This run uses the IHP SG13G2 PDK with a modified .lib file. The gates' delay, capacitance and power values were changed, so the results differ from those of the original IHP SG13G2. The other PDK files (.lef, .gds, wire RC) are unchanged.

### src/rtl/filter_mode_scheduler.sv
// Frame-synchronous mode/timing controller for the VGA filter pipeline.
// Tracks VGA timing, resolves the filter mode from SW/KEY and commits it
// only on a VS falling edge so the kernel mux never changes mid-frame.
// Ports:
//   VGA_CLK, reset          pixel clock, async active-high reset
//   iVGA_HS/VS/BLANK_N      raw VGA timing (HS carried for alignment only)
//   SW, KEY                 direct mode select, active-low step buttons
//   mode, mode_pending      committed mode, request differs from commit
//   pix_x, pix_y, border    active pixel position and kernel border mask
//   frame_cnt               committed frames (wraps)
//   last_line_len, line_err line-length diagnostics
module filter_mode_scheduler #(
  parameter int WIDTH    = 800,
  parameter int HEIGHT   = 480,
  parameter int MAX_MODE = 11,
  parameter int BORDER   = 1,
  parameter int DEBOUNCE = 250000
) (
  input  logic       VGA_CLK,
  input  logic       reset,
  input  logic       iVGA_HS,
  input  logic       iVGA_VS,
  input  logic       iVGA_BLANK_N,
  input  logic [7:0] SW,
  input  logic [1:0] KEY,
  output logic [3:0] mode,
  output logic       mode_pending,
  output logic [9:0] pix_x,
  output logic [8:0] pix_y,
  output logic       border,
  output logic [7:0] frame_cnt,
  output logic [9:0] last_line_len,
  output logic       line_err
);

  localparam int DBW = $clog2(DEBOUNCE + 1);

  typedef enum logic [1:0] {
    SYNC_WAIT,
    VBLANK,
    LINE,
    HBLANK
  } state_t;

  state_t state, state_nxt;

  logic           vs_r, vs_d;
  logic           bn_r, bn_d;
  logic           hs_unused;
  logic [7:0]     sw_r;
  logic [1:0]     k_meta, k_sync, k_prev;

  logic           vs_fall, bn_rise, bn_fall;
  logic           line_end;
  logic [9:0]     len_c;
  logic [9:0]     x_nxt;
  logic [8:0]     y_nxt;
  logic           bord_c;

  logic [3:0]     step, step_nxt;
  logic [DBW-1:0] db;
  logic [1:0]     press;
  logic [3:0]     req_c, req_q;
  logic [3:0]     mode_nxt;

  // input registers; KEY gets a 2-FF synchroniser plus an edge stage
  always_ff @(posedge VGA_CLK or posedge reset) begin
    if (reset) begin
      vs_r      <= 1'b0;
      vs_d      <= 1'b0;
      bn_r      <= 1'b0;
      bn_d      <= 1'b0;
      hs_unused <= 1'b1;
      sw_r      <= '0;
      k_meta    <= 2'b11;
      k_sync    <= 2'b11;
      k_prev    <= 2'b11;
    end else begin
      vs_r      <= iVGA_VS;
      vs_d      <= vs_r;
      bn_r      <= iVGA_BLANK_N;
      bn_d      <= bn_r;
      hs_unused <= iVGA_HS;
      sw_r      <= SW;
      k_meta    <= KEY;
      k_sync    <= k_meta;
      k_prev    <= k_sync;
    end
  end

  assign vs_fall = vs_d & ~vs_r;
  assign bn_rise = bn_r & ~bn_d;
  assign bn_fall = bn_d & ~bn_r;

  // VS wins over a coincident BLANK_N edge
  always_comb begin
    state_nxt = state;
    unique case (state)
      SYNC_WAIT: if (vs_fall) state_nxt = VBLANK;
      VBLANK: begin
        if (vs_fall)      state_nxt = VBLANK;
        else if (bn_rise) state_nxt = LINE;
      end
      LINE: begin
        if (vs_fall)      state_nxt = VBLANK;
        else if (bn_fall) state_nxt = HBLANK;
      end
      HBLANK: begin
        if (vs_fall)      state_nxt = VBLANK;
        else if (bn_rise) state_nxt = LINE;
      end
    endcase
  end

  assign line_end = (state == LINE) & bn_fall & ~vs_fall;
  // pix_x holds the last pixel index, so the count is one more
  assign len_c = (pix_x == 10'h3FF) ? 10'h3FF : pix_x + 10'd1;

  always_comb begin
    x_nxt = pix_x;
    if (bn_rise)
      x_nxt = '0;
    else if (state == LINE && bn_r && pix_x != 10'h3FF)
      x_nxt = pix_x + 10'd1;
    y_nxt = pix_y;
    if (vs_fall)
      y_nxt = '0;
    else if (line_end && pix_y != 9'h1FF)
      y_nxt = pix_y + 9'd1;
  end

  // mask uses next coordinates so it aligns with pix_x/pix_y
  assign bord_c = bn_r & ((x_nxt <  10'(BORDER))
                        | (x_nxt >= 10'(WIDTH - BORDER))
                        | (y_nxt <  9'(BORDER))
                        | (y_nxt >= 9'(HEIGHT - BORDER)));

  assign press = k_prev & ~k_sync & {2{db == '0}};

  always_comb begin
    step_nxt = step;
    unique case (1'b1)
      (press == 2'b01):
        step_nxt = (step == 4'(MAX_MODE)) ? 4'd0 : step + 4'd1;
      (press == 2'b10):
        step_nxt = (step == 4'd0) ? 4'(MAX_MODE) : step - 4'd1;
      default: step_nxt = step;
    endcase
  end

  always_comb begin
    req_c = '0;
    if (sw_r == 8'd0)
      req_c = step;
    else if (sw_r <= 8'(MAX_MODE))
      req_c = sw_r[3:0];
  end

  assign mode_nxt = vs_fall ? req_q : mode;

  always_ff @(posedge VGA_CLK or posedge reset) begin
    if (reset) begin
      state         <= SYNC_WAIT;
      pix_x         <= '0;
      pix_y         <= '0;
      border        <= 1'b0;
      last_line_len <= '0;
      line_err      <= 1'b0;
      frame_cnt     <= '0;
      mode          <= '0;
      mode_pending  <= 1'b0;
      req_q         <= '0;
      step          <= '0;
      db            <= '0;
    end else begin
      state        <= state_nxt;
      pix_x        <= x_nxt;
      pix_y        <= y_nxt;
      border       <= bord_c;
      mode         <= mode_nxt;
      req_q        <= req_c;
      mode_pending <= (req_q != mode_nxt);
      step         <= step_nxt;
      if (line_end)
        last_line_len <= len_c;
      if (vs_fall)
        line_err <= 1'b0;
      else if (line_end && len_c != 10'(WIDTH))
        line_err <= 1'b1;
      if (vs_fall)
        frame_cnt <= frame_cnt + 8'd1;
      if (|press)
        db <= DBW'(DEBOUNCE);
      else if (db != '0)
        db <= db - DBW'(1);
    end
  end

endmodule

### config.mk
export PLATFORM = ihp-sg13g2
export DESIGN_NAME = filter_mode_scheduler
export DESIGN_NICKNAME = d
export VERILOG_FILES = /design/src/rtl/filter_mode_scheduler.sv
export SDC_FILE = /design/constraint.sdc
export NUM_CORES = 1
export LEC_CHECK = 0
export BUFFER_PORTS_ARGS = -buffer_cell sg13g2_buf_2
export CAP_MARGIN = 20
export CORE_UTILIZATION = 61
export DETAILED_ROUTE_END_ITERATION = 8
export LIB_FILES = /design/modified/sg13g2_stdcell_typ_1p20V_25C.lib
export PLACE_DENSITY = 0.95
export RECOVER_POWER = 25
export SETUP_SLACK_MARGIN = 0.1
export SLEW_MARGIN = 5
export SYNTH_ARGS = -nofsm -noshare
export SYNTH_HDL_FRONTEND = slang
export SYNTH_SLANG_ARGS = --single-unit
### constraint.sdc
create_clock -name VGA_CLK -period 4.8 [get_ports VGA_CLK]
set_input_delay 0.96 -clock VGA_CLK [delete_from_list [all_inputs] [get_ports VGA_CLK]]
set_output_delay 0.96 -clock VGA_CLK [all_outputs]
set_load 0.005 [all_outputs]
### ihp-sg13g2_excerpts/config.mk
# Some lines of ihp-sg13g2/config.mk
# A value set with ?= is a default, which the design's own settings replace.
export DONT_USE_CELLS += \
sg13g2_lgcp_1 \
sg13g2_sighold \
sg13g2_slgcp_1 \
sg13g2_dfrbp_2
export IO_PLACER_V ?= Metal2
export IO_PLACER_H ?= Metal3
export MIN_ROUTING_LAYER    ?= Metal2
export MAX_ROUTING_LAYER    ?= Metal5
### ihp-sg13g2_excerpts/tech.lef
# Some lines of ihp-sg13g2/lef/sg13g2_tech.lef
LAYER Metal1
  TYPE ROUTING ;
  DIRECTION HORIZONTAL ;
  PITCH 0.42 ;
  WIDTH 0.16 ;
END Metal1
LAYER Metal2
  TYPE ROUTING ;
  DIRECTION VERTICAL ;
  PITCH 0.48 ;
  WIDTH 0.20 ;
END Metal2
LAYER Metal3
  TYPE ROUTING ;
  DIRECTION HORIZONTAL ;
  PITCH 0.42 ;
  WIDTH 0.20 ;
END Metal3
LAYER Metal4
  TYPE ROUTING ;
  DIRECTION VERTICAL ;
  PITCH 0.48 ;
  WIDTH 0.20 ;
END Metal4
LAYER Metal5
  TYPE ROUTING ;
  DIRECTION HORIZONTAL ;
  PITCH 0.42 ;
  WIDTH 0.20 ;
END Metal5
# Some lines of ihp-sg13g2/lef/sg13g2_stdcell.lef
SITE CoreSite
  CLASS CORE ;
  SIZE 0.48 BY 3.78 ;
END CoreSite
### ihp-sg13g2_excerpts/setRC.tcl
# Some lines of ihp-sg13g2/setRC.tcl
# Resistance in kohm and capacitance in pF, per um of wire. Final timing uses extracted values instead.
set_layer_rc -layer Metal2 -resistance 2.53519E-03 -capacitance 1.69121E-04
set_layer_rc -layer Metal3 -resistance 1.54329E-03 -capacitance 1.82832E-04
set_layer_rc -layer Metal4 -resistance 6.31424E-04 -capacitance 1.66454E-04
set_layer_rc -layer Metal5 -resistance 6.84051E-04 -capacitance 8.57431E-05
set_wire_rc -signal -resistance 2.07259E-03 -capacitance 1.73072E-04
set_wire_rc -clock -resistance 2.48603E-03 -capacitance 1.44812E-04
### ihp-sg13g2_excerpts/modified/cells.lib
/* modified .lib: these are not the original PDK's values */
/* Excerpt of the modified library that the flow read. It holds, for a selection of cell families,
   the type with the most total area after synthesis. Some cells of the worst setup path after
   layout are included. Some of that path's arcs have their delay table, with only the index points
   near the path's slews and loads. Where several tables fit an arc's edges, the slowest sets its
   delay; tables that set no delay on this path are left out. Further tables are examples, with
   their first few index points only. Other cells, attributes and tables are omitted. */
/* /design/modified/sg13g2_stdcell_typ_1p20V_25C.lib (modified) */
library (sg13g2_stdcell_typ_1p20V_25C) {
  delay_model : table_lookup;
  capacitive_load_unit (1,pf);
  leakage_power_unit : "1pW";
  time_unit : "1ns";
  voltage_unit : "1V";
  nom_voltage : 1.2;
  power_lut_template (POWER_7x7ds1) {
    variable_1 : input_transition_time;
    variable_2 : total_output_net_capacitance;
  }
  lu_table_template (TIMING_DELAY_7x7ds1) {
    variable_1 : input_net_transition;
    variable_2 : total_output_net_capacitance;
  }
  power_lut_template (passive_POWER_7x1ds1) {
    variable_1 : input_transition_time;
  }
  cell (sg13g2_a21oi_1) {
    area : 9.072;
    cell_leakage_power : 216.362;
    pin (Y) {
      direction : "output";
      function : "!((A1*A2)+B1)";
      max_capacitance : 0.3;
      timing () {
        related_pin : "A1";
        timing_sense : negative_unate;
        timing_type : combinational;
        cell_rise (TIMING_DELAY_7x7ds1) {
          index_1 ("0.0186, 0.0966, 0.174");
          index_2 ("0.001, 0.0234");
          values ( \
            "0.0361209, 0.137601", \
            "0.0559388, 0.162595", \
            "0.0667872, 0.183608" \
          );
        }
      }
    }
    pin (A1) {
      direction : "input";
      capacitance : 0.00334545;
      rise_capacitance : 0.00331437;
      fall_capacitance : 0.00337653;
    }
    pin (A2) {
      direction : "input";
      capacitance : 0.00338493;
      rise_capacitance : 0.00343636;
      fall_capacitance : 0.00333351;
    }
    pin (B1) {
      direction : "input";
      capacitance : 0.0031949;
      rise_capacitance : 0.00327317;
      fall_capacitance : 0.00311665;
    }
  }
  cell (sg13g2_and2_1) {
    area : 9.072;
    cell_leakage_power : 209.167;
    pin (X) {
      direction : "output";
      function : "(A*B)";
      max_capacitance : 0.3;
      timing () {
        related_pin : "A";
        timing_sense : positive_unate;
        timing_type : combinational;
        cell_rise (TIMING_DELAY_7x7ds1) {
          index_1 ("0.0186, 0.0966");
          index_2 ("0.001, 0.0234, 0.039");
          values ( \
            "0.0762421, 0.155344, 0.205603", \
            "0.11326, 0.193482, 0.243653" \
          );
        }
      }
    }
    pin (A) {
      direction : "input";
      capacitance : 0.00266969;
      rise_capacitance : 0.00267159;
      fall_capacitance : 0.00266778;
    }
    pin (B) {
      direction : "input";
      capacitance : 0.00266293;
      rise_capacitance : 0.00271897;
      fall_capacitance : 0.00260688;
    }
  }
  cell (sg13g2_buf_1) {
    area : 7.2576;
    cell_leakage_power : 158.856;
    pin (X) {
      direction : "output";
      function : "A";
      max_capacitance : 0.3;
      timing () {
        related_pin : "A";
        timing_sense : positive_unate;
        timing_type : combinational;
        cell_rise (TIMING_DELAY_7x7ds1) {
          index_1 ("0.174, 0.3294, 0.6408, 1.263");
          index_2 ("0.0234, 0.039, 0.0648");
          values ( \
            "0.199811, 0.250781, 0.334946", \
            "0.237164, 0.288038, 0.371822", \
            "0.291339, 0.341777, 0.425455", \
            "0.368751, 0.419098, 0.502108" \
          );
        }
      }
    }
    pin (A) {
      direction : "input";
      capacitance : 0.00264817;
      rise_capacitance : 0.00268249;
      fall_capacitance : 0.00261384;
    }
  }
  cell (sg13g2_dfrbpq_1) {
    area : 48.9888;
    cell_leakage_power : 985.296;
    pin (Q) {
      direction : "output";
      function : "IQ";
      max_capacitance : 0.3;
      timing () {
        related_pin : "CLK";
        timing_sense : non_unate;
        timing_type : rising_edge;
        cell_fall (TIMING_DELAY_7x7ds1) {
          index_1 ("0.0186, 0.0966");
          index_2 ("0.0234, 0.039, 0.0648");
          values ( \
            "0.163112, 0.19011, 0.23467", \
            "0.192545, 0.21965, 0.264187" \
          );
        }
      }
    }
    pin (CLK) {
      direction : "input";
      capacitance : 0.00310204;
      rise_capacitance : 0.00332567;
      fall_capacitance : 0.00284114;
      internal_power () {
        rise_power (passive_POWER_7x1ds1) {
          index_1 ("0.0186, 0.0966");
          values ( \
            "0.00994212, 0.00959445" \
          );
        }
      }
    }
    pin (D) {
      direction : "input";
      capacitance : 0.00158997;
      rise_capacitance : 0.00157867;
      fall_capacitance : 0.00160129;
    }
    pin (RESET_B) {
      direction : "input";
      capacitance : 0.00569706;
      rise_capacitance : 0.00570818;
      fall_capacitance : 0.00568779;
    }
    ff (IQ,IQN) {
      clear : "RESET_B'";
      clocked_on : "CLK";
      next_state : "D";
    }
  }
  cell (sg13g2_inv_1) {
    area : 5.4432;
    cell_leakage_power : 100.805;
    pin (Y) {
      direction : "output";
      function : "!(A)";
      max_capacitance : 0.3;
      timing () {
        related_pin : "A";
        timing_sense : negative_unate;
        timing_type : combinational;
        cell_rise (TIMING_DELAY_7x7ds1) {
          index_1 ("0.0186, 0.0966, 0.174");
          index_2 ("0.001, 0.0234");
          values ( \
            "0.0228268, 0.0942356", \
            "0.0442151, 0.141391", \
            "0.0548998, 0.178743" \
          );
        }
      }
    }
    pin (A) {
      direction : "input";
      capacitance : 0.00392841;
      rise_capacitance : 0.0039993;
      fall_capacitance : 0.00385752;
    }
  }
  cell (sg13g2_mux2_1) {
    area : 18.144;
    cell_leakage_power : 539.482;
    pin (X) {
      direction : "output";
      function : "(!S*A0)+(S*A1)";
      max_capacitance : 0.3;
      timing () {
        related_pin : "A0";
        timing_sense : positive_unate;
        timing_type : combinational;
        cell_rise (TIMING_DELAY_7x7ds1) {
          index_1 ("0.0186, 0.0966");
          index_2 ("0.001, 0.0234, 0.039");
          values ( \
            "0.0575442, 0.108982, 0.141314", \
            "0.0834113, 0.135091, 0.167494" \
          );
        }
      }
    }
    pin (A0) {
      direction : "input";
      capacitance : 0.00258591;
      rise_capacitance : 0.0026254;
      fall_capacitance : 0.00254641;
    }
    pin (A1) {
      direction : "input";
      capacitance : 0.00268269;
      rise_capacitance : 0.00272202;
      fall_capacitance : 0.00264336;
    }
    pin (S) {
      direction : "input";
      capacitance : 0.00469679;
      rise_capacitance : 0.00473983;
      fall_capacitance : 0.00465375;
    }
  }
  cell (sg13g2_nand2_1) {
    area : 7.2576;
    cell_leakage_power : 160.054;
    pin (Y) {
      direction : "output";
      function : "!(A*B)";
      max_capacitance : 0.3;
    }
    pin (A) {
      direction : "input";
      capacitance : 0.00279935;
      rise_capacitance : 0.00283981;
      fall_capacitance : 0.00275889;
    }
    pin (B) {
      direction : "input";
      capacitance : 0.00288878;
      rise_capacitance : 0.00300315;
      fall_capacitance : 0.00277439;
    }
  }
  cell (sg13g2_nand4_1) {
    area : 10.8864;
    pin (Y) {
      direction : "output";
      function : "!(A*B*C*D)";
      max_capacitance : 0.3;
      timing () {
        related_pin : "C";
        timing_sense : negative_unate;
        timing_type : combinational;
        cell_fall (TIMING_DELAY_7x7ds1) {
          index_1 ("0.174, 0.3294, 0.6408");
          index_2 ("0.001, 0.0234");
          values ( \
            "0.143633, 0.366409", \
            "0.174607, 0.421189", \
            "0.216267, 0.514578" \
          );
        }
      }
    }
    pin (A) {
      direction : "input";
      capacitance : 0.0027849;
      rise_capacitance : 0.0028154;
      fall_capacitance : 0.00275439;
    }
    pin (B) {
      direction : "input";
      capacitance : 0.00292003;
      rise_capacitance : 0.00301377;
      fall_capacitance : 0.00282628;
    }
    pin (C) {
      direction : "input";
      capacitance : 0.0029382;
      rise_capacitance : 0.00304427;
      fall_capacitance : 0.00283213;
    }
    pin (D) {
      direction : "input";
      capacitance : 0.00290936;
      rise_capacitance : 0.00302763;
      fall_capacitance : 0.0027911;
    }
  }
  cell (sg13g2_nor2_1) {
    area : 7.2576;
    cell_leakage_power : 154.238;
    pin (Y) {
      direction : "output";
      function : "!(A+B)";
      max_capacitance : 0.3;
      internal_power () {
        related_pin : "B";
        rise_power (POWER_7x7ds1) {
          index_1 ("0.0186, 0.0966");
          index_2 ("0.001, 0.0234, 0.039");
          values ( \
            "0.00229732, 0.00272701, 0.00272959", \
            "0.00221153, 0.00246651, 0.00250304" \
          );
        }
      }
    }
    pin (A) {
      direction : "input";
      capacitance : 0.00389207;
      rise_capacitance : 0.00385559;
      fall_capacitance : 0.00392855;
    }
    pin (B) {
      direction : "input";
      capacitance : 0.0037364;
      rise_capacitance : 0.00383075;
      fall_capacitance : 0.00364204;
    }
  }
  cell (sg13g2_nor4_2) {
    area : 21.7728;
    pin (Y) {
      direction : "output";
      function : "!(A+B+C+D)";
      max_capacitance : 0.6;
      timing () {
        related_pin : "B";
        timing_sense : negative_unate;
        timing_type : combinational;
        cell_rise (TIMING_DELAY_7x7ds1) {
          index_1 ("0.0186, 0.0966");
          index_2 ("0.001, 0.0468");
          values ( \
            "0.110658, 0.396457", \
            "0.137043, 0.424224" \
          );
        }
      }
    }
    pin (A) {
      direction : "input";
      capacitance : 0.00737137;
      rise_capacitance : 0.00728621;
      fall_capacitance : 0.00745651;
    }
    pin (B) {
      direction : "input";
      capacitance : 0.00731796;
      rise_capacitance : 0.00729576;
      fall_capacitance : 0.00734016;
    }
    pin (C) {
      direction : "input";
      capacitance : 0.00726024;
      rise_capacitance : 0.00729619;
      fall_capacitance : 0.00722428;
    }
    pin (D) {
      direction : "input";
      capacitance : 0.00708348;
      rise_capacitance : 0.00731991;
      fall_capacitance : 0.00684705;
    }
  }
  cell (sg13g2_o21ai_1) {
    area : 9.072;
    cell_leakage_power : 207.69;
    pin (Y) {
      direction : "output";
      function : "!((A1+A2)*B1)";
      max_capacitance : 0.3;
      timing () {
        related_pin : "A1";
        timing_sense : negative_unate;
        timing_type : combinational;
        cell_rise (TIMING_DELAY_7x7ds1) {
          index_1 ("0.0186, 0.0966, 0.174");
          index_2 ("0.001, 0.0234, 0.039");
          values ( \
            "0.0594889, 0.199028, 0.294576", \
            "0.08486, 0.227868, 0.323668", \
            "0.101357, 0.252551, 0.348701" \
          );
        }
      }
    }
    pin (A1) {
      direction : "input";
      capacitance : 0.00404586;
      rise_capacitance : 0.00415702;
      fall_capacitance : 0.0039347;
    }
    pin (A2) {
      direction : "input";
      capacitance : 0.00400872;
      rise_capacitance : 0.00423305;
      fall_capacitance : 0.00378439;
    }
    pin (B1) {
      direction : "input";
      capacitance : 0.00385156;
      rise_capacitance : 0.00395954;
      fall_capacitance : 0.00374357;
    }
  }
  cell (sg13g2_or2_1) {
    area : 9.072;
    cell_leakage_power : 243.577;
    pin (X) {
      direction : "output";
      function : "(A+B)";
      max_capacitance : 0.3;
      timing () {
        related_pin : "A";
        timing_sense : positive_unate;
        timing_type : combinational;
        cell_rise (TIMING_DELAY_7x7ds1) {
          index_1 ("0.0186, 0.0966");
          index_2 ("0.001, 0.0234, 0.039");
          values ( \
            "0.0360747, 0.0782982, 0.106095", \
            "0.0598595, 0.102418, 0.130249" \
          );
        }
      }
    }
    pin (A) {
      direction : "input";
      capacitance : 0.00306125;
      rise_capacitance : 0.00304953;
      fall_capacitance : 0.00307296;
    }
    pin (B) {
      direction : "input";
      capacitance : 0.00284843;
      rise_capacitance : 0.00291271;
      fall_capacitance : 0.00278413;
    }
  }
  cell (sg13g2_xor2_1) {
    area : 14.5152;
    cell_leakage_power : 356.697;
    pin (X) {
      direction : "output";
      function : "(A^B)";
      max_capacitance : 0.3;
      timing () {
        related_pin : "B";
        timing_sense : positive_unate;
        timing_type : combinational;
        when : "!A";
        cell_fall (TIMING_DELAY_7x7ds1) {
          index_1 ("0.0186, 0.0966, 0.174");
          index_2 ("0.001, 0.0234, 0.039");
          values ( \
            "0.0526269, 0.0922194, 0.115094", \
            "0.0729157, 0.113447, 0.136517", \
            "0.0867315, 0.128283, 0.151629" \
          );
        }
      }
      internal_power () {
        related_pin : "B";
        rise_power (POWER_7x7ds1) {
          index_1 ("0.0186, 0.0966");
          index_2 ("0.001, 0.0234, 0.039");
          values ( \
            "0.00868321, 0.00817157, 0.00790706", \
            "0.00783166, 0.00776383, 0.00759293" \
          );
        }
      }
    }
    pin (A) {
      direction : "input";
      capacitance : 0.0052282;
      rise_capacitance : 0.00529042;
      fall_capacitance : 0.00516596;
    }
    pin (B) {
      direction : "input";
      capacitance : 0.00467341;
      rise_capacitance : 0.00474726;
      fall_capacitance : 0.00459955;
    }
  }
}
The following results are with the modified .lib, not the original.
# Cells and area after synthesis, for the excerpt's cell types
# lib_cell count area_um2
set synth_cell_usage {}
lappend synth_cell_usage {dfrbpq_1 90 4409.0}
lappend synth_cell_usage {nor2_1 38 275.8}
lappend synth_cell_usage {xor2_1 19 275.8}
lappend synth_cell_usage {a21oi_1 28 254.0}
lappend synth_cell_usage {o21ai_1 27 244.9}
lappend synth_cell_usage {nand2_1 33 239.5}
lappend synth_cell_usage {mux2_1 12 217.7}
lappend synth_cell_usage {nand4_1 11 119.8}
lappend synth_cell_usage {inv_1 20 108.9}
lappend synth_cell_usage {nor4_2 5 108.9}
lappend synth_cell_usage {buf_1 12 87.1}
lappend synth_cell_usage {or2_1 9 81.6}
lappend synth_cell_usage {and2_1 7 63.5}
lappend synth_cell_usage {{other types (16)} 109 1242.8}
lappend synth_cell_usage {total 420 7729.2}

# Worst setup path after layout, arc by arc
# With extracted wires. A load is pins plus wire; the timer also models wire resistance, so a delay can differ from the table's value at that load.
dict set report layout_launch {
  kind {register to register}
  launch_clk_at_ns 0.4264
}
# lib_cell arc edges wire_delay_in_ns input_slew_ns output_load_pF cell_delay_ns
set layout_path_arcs {}
lappend layout_path_arcs {dfrbpq_1 {CLK -> Q} {rise -> fall} 0.0000 0.0444 0.0261 0.1774}
lappend layout_path_arcs {nor4_2 {B -> Y} {fall -> rise} 0.0002 0.0668 0.0159 0.2202}
lappend layout_path_arcs {nand4_1 {C -> Y} {rise -> fall} 0.0002 0.1955 0.0228 0.3682}
lappend layout_path_arcs {nor4_2 {C -> Y} {fall -> rise} 0.0003 0.3300 0.0327 0.3848}
lappend layout_path_arcs {buf_1 {A -> X} {rise -> rise} 0.0003 0.3570 0.0344 0.2777}
lappend layout_path_arcs {nor4_2 {D -> Y} {rise -> fall} 0.0002 0.1724 0.0124 0.0871}
lappend layout_path_arcs {nor2b_1 {B_N -> Y} {fall -> fall} 0.0002 0.0578 0.0058 0.0909}
lappend layout_path_arcs {xor2_1 {B -> X} {fall -> fall} 0.0000 0.0350 0.0043 0.0627}
dict set report layout_capture {
  t_arrival_ns 2.0968
  t_required_ns 5.1392
  path_slack_ns 3.0425
}

The following results are with the modified .lib, not the original.
==> impl_metrics.env <==
export IMPL_outcome="finished with violations"
export IMPL_violations="fanout limit"
export IMPL_viasPerCell=6.436
export IMPL_period_share_pct=36.62
export IMPL_relSlewSlack_pct=83.09
export IMPL_detailed_place_hpwl_um=10020
export IMPL_antenna_found_initial=0
export IMPL_diodes=0
export IMPL_power_mw=1.639
export IMPL_die_y_um=147.6
export IMPL_p_switching_mw=0.3193
export IMPL_cts_buffers=17
export IMPL_wl_per_cell_um=25.03
export IMPL_cap_violations=0
export IMPL_fin_nets=529
export IMPL_crit_path_top_delay_cell="nor4_2"
export IMPL_cp_data_required_time_ns=5.14
export IMPL_rsz0062_at_grt="no"
export IMPL_synth_flop_cell="dfrbpq_1"
export IMPL_ctsResizeCount=0
export IMPL_synth_warnings=1
export IMPL_crit_type="register to register"
export IMPL_clock_path_buffers=2
export IMPL_p_leak_nw=464.8
export IMPL_layout_min_cycle_time_ns=1.758
export IMPL_crit_top_cell="nor4_2"
export IMPL_metal4_length_um=688
export IMPL_fillers=517
export IMPL_min_to="k_sync[1]"
export IMPL_finalWeightedCongestion=0.5075
export IMPL_finalHoldViolations=0
export IMPL_synth_cells=420
export IMPL_dieArea_sq_um=21780
export IMPL_die_x_um=147.6
export IMPL_grt_overflow=0
export IMPL_rows=29
export IMPL_hold_depth=0
export IMPL_grt_pass1_wl_um=21280
export IMPL_swShare_pct=19.48
export IMPL_htree_levels=4
export IMPL_synth_seq_area_share_pct=57.04
export IMPL_core_area_sq_um=12260
export IMPL_rrSetupSlack_ns=3.04
export IMPL_drive_above_1_share_pct=16.41
export IMPL_path_cells="nor4_2 > nand4_1 > nor4_2 > buf_1 > nor4_2 > nor2b_1 > xor2_1"
export IMPL_layout_setup_ws_ns=3.042
export IMPL_timing_rr_end="db[11]"
export IMPL_grt_use_total_pct=8.472
export IMPL_vias=3334
export IMPL_setup_viol=0
export IMPL_clock_power_share_pct=27.2
export IMPL_drt_first_pass_iters=4
export IMPL_power_frac_seq_pct=64.4
export IMPL_p_per_area_nw_per_um2=185.9
export IMPL_postCtsSetupBuffers=0
export IMPL_worstMarginPinSlew_ns=0.4239
export IMPL_hold_buffers=0
export IMPL_ys_ff_latch=90
export IMPL_r2r_start="db[4]"
export IMPL_synth_distinct_cells=29
export IMPL_initial_core_util_pct=63.05
export IMPL_grt_max_degree=17
export IMPL_p_comb_share_pct=8.4
export IMPL_drc=0
export IMPL_seq_area_sq_um=4409
export IMPL_wl_metal2_um=7097
export IMPL_ir_drop_mv=1.234
export IMPL_port_buffers=57
export IMPL_drt_initial_drc_count=290
export IMPL_pre_cts_ws_ns=2.658
export IMPL_cp_data_arrival_time_ns=2.10
export IMPL_p_int_mw=1.319
export IMPL_clk_latency_ns=0.43
export IMPL_cts_root_buf="buf_4"
export IMPL_critical_path_max_fanout=6
export IMPL_slowest_delay_ns=0.38
export IMPL_ant_nets=0
export IMPL_ios=59
export IMPL_crit_path_end_kind="register"
export IMPL_place_area_sq_um=8375
export IMPL_critPathLaunchType="register"
export IMPL_finalSetupTns_ns=0
export IMPL_synth_avg_cell_area_sq_um=18.40
export IMPL_drv_fanout=1
export IMPL_cts_tree="done"
export IMPL_hold_class="register to register"
export IMPL_grt_pass1_vias=3336
export IMPL_wl_metal3_um=5167
export IMPL_hp_start="k_meta[1]"
export IMPL_synthToLayoutAreaGrowth_pct=14.06
export IMPL_syn_num_nets=435
export IMPL_skew_ns=0.005092
export IMPL_n_tap_cell=0
export IMPL_max_freq_mhz=569.0
export IMPL_clock_sinks=90
export IMPL_final_area_sq_um=8816
export IMPL_cts_clk_slew_worst_paths_ns=0.04
export IMPL_fin_hold_ws_ns=0.1572
export IMPL_reg2regPathDepth=7
export IMPL_drt_total_wl_um=12970
export IMPL_multi_input_area_sq_um=3115
export IMPL_synthesis_area_sq_um=7729
export IMPL_maxSlewViolCount=0
## worst max-delay path by stage
stage | end | cells past startpoint | from | slack [ns]
detailed placement | last_line_len[8] | 5 | reset | 2.66
CTS | pix_x[2] | 1 | pix_x[2] | 3.05
finish | db[11] | 7 | db[4] | 3.04
floorplan | bn_d | 1 | reset | 1.83
global route | db[11] | 7 | db[4] | 2.90
global placement | last_line_len[6] | 5 | reset | 2.71
## routing by layer
layer / share of wire, % / vias to the layer above / GRT usage, %
Metal1: - / 1744 / -
Metal3: 40 / 106 / 12.06
Metal2: 55 / 1482 / 23.14
Metal4: 5.3 / 2 / 0.04242
Metal5: 0.10 / - / 0
## layout make-up
class	count	share of cell area (%)
clock buffer	23	5.063
timing repair buffer	88	8.356
multi-input combinational	297	35.34
sequential	90	50.01
inverter	20	1.235
## sequential cells by signal (all words and copies together), names as in the netlist, 8 cells and up
name,flops
sw_r,8
pix_y,9
last_line_len,10
frame_cnt,8
pix_x,10
db,18
## cells by family (layout without fill, tap and decap cells)
| logic type | after synthesis | in the layout | synth area share (%) |
|---|---|---|---|
| xor+xnor | 32 | 32 | 6.009 |
| buf+inv | 33 | 131 | 2.653 |
| simple gates | 185 | 185 | 22.82 |
| flops | 90 | 90 | 57.04 |
| compound gates | 68 | 68 | 8.661 |
| mux | 12 | 12 | 2.817 |
## cell usage after synthesis (8+ instances only)
master    count  area share [%]
dfrbpq_1     90              57
nor2_1       38             3.6
nand2_1      33             3.1
a21oi_1      28             3.3
o21ai_1      27             3.2
inv_1        20             1.4
xor2_1       19             3.6
nor3_1       15             1.8
nor4_1       15             2.1
xnor2_1      13             2.4
buf_1        12             1.1
mux2_1       12             2.8
nand3_1      11             1.3
nand4_1      11             1.5
nor2b_1      11             1.3
or2_1         9             1.1
nand2b_1      8            0.94
## power by group through the flow
stage	Clock [mW]	Combinational, mW	Sequential (mW)
after floorplan	0	0.0789	1.06
after global placement	0	0.130	1.06
after detailed placement	0	0.138	1.07
after CTS	0.452	0.140	1.05
after global routing	0.484	0.152	1.06
final	0.446	0.137	1.06
## stage by stage
step / utilization (%) / instances
after floorplan: - / 420
after global placement: 68.31 / 495
after detailed placement: 68.31 / 495
after CTS: 71.96 / 518
after global routing: 71.91 / 518
final: 71.91 / 518
## cells in the final DEF, fill, tap and decap left out, types with 16 or more instances in the layout
master     n
dfrbpq_1  90
buf_2     60
nor2_1    38
buf_1     34
nand2_1   33
a21oi_1   28
o21ai_1   27
inv_1     20
xor2_1    19
buf_8     16
## critical path: cells and delay by family (launching register included)
| family | cells | cell delay (ns) |
|---|---|---|
| xor gates and xnor gates | 1 | 0.06 |
| DFF | 1 | 0.18 |
| and+or+nand+nor | 5 | 1.15 |
| buffers and inverters | 1 | 0.28 |
Power figures use the tool's default switching activity.
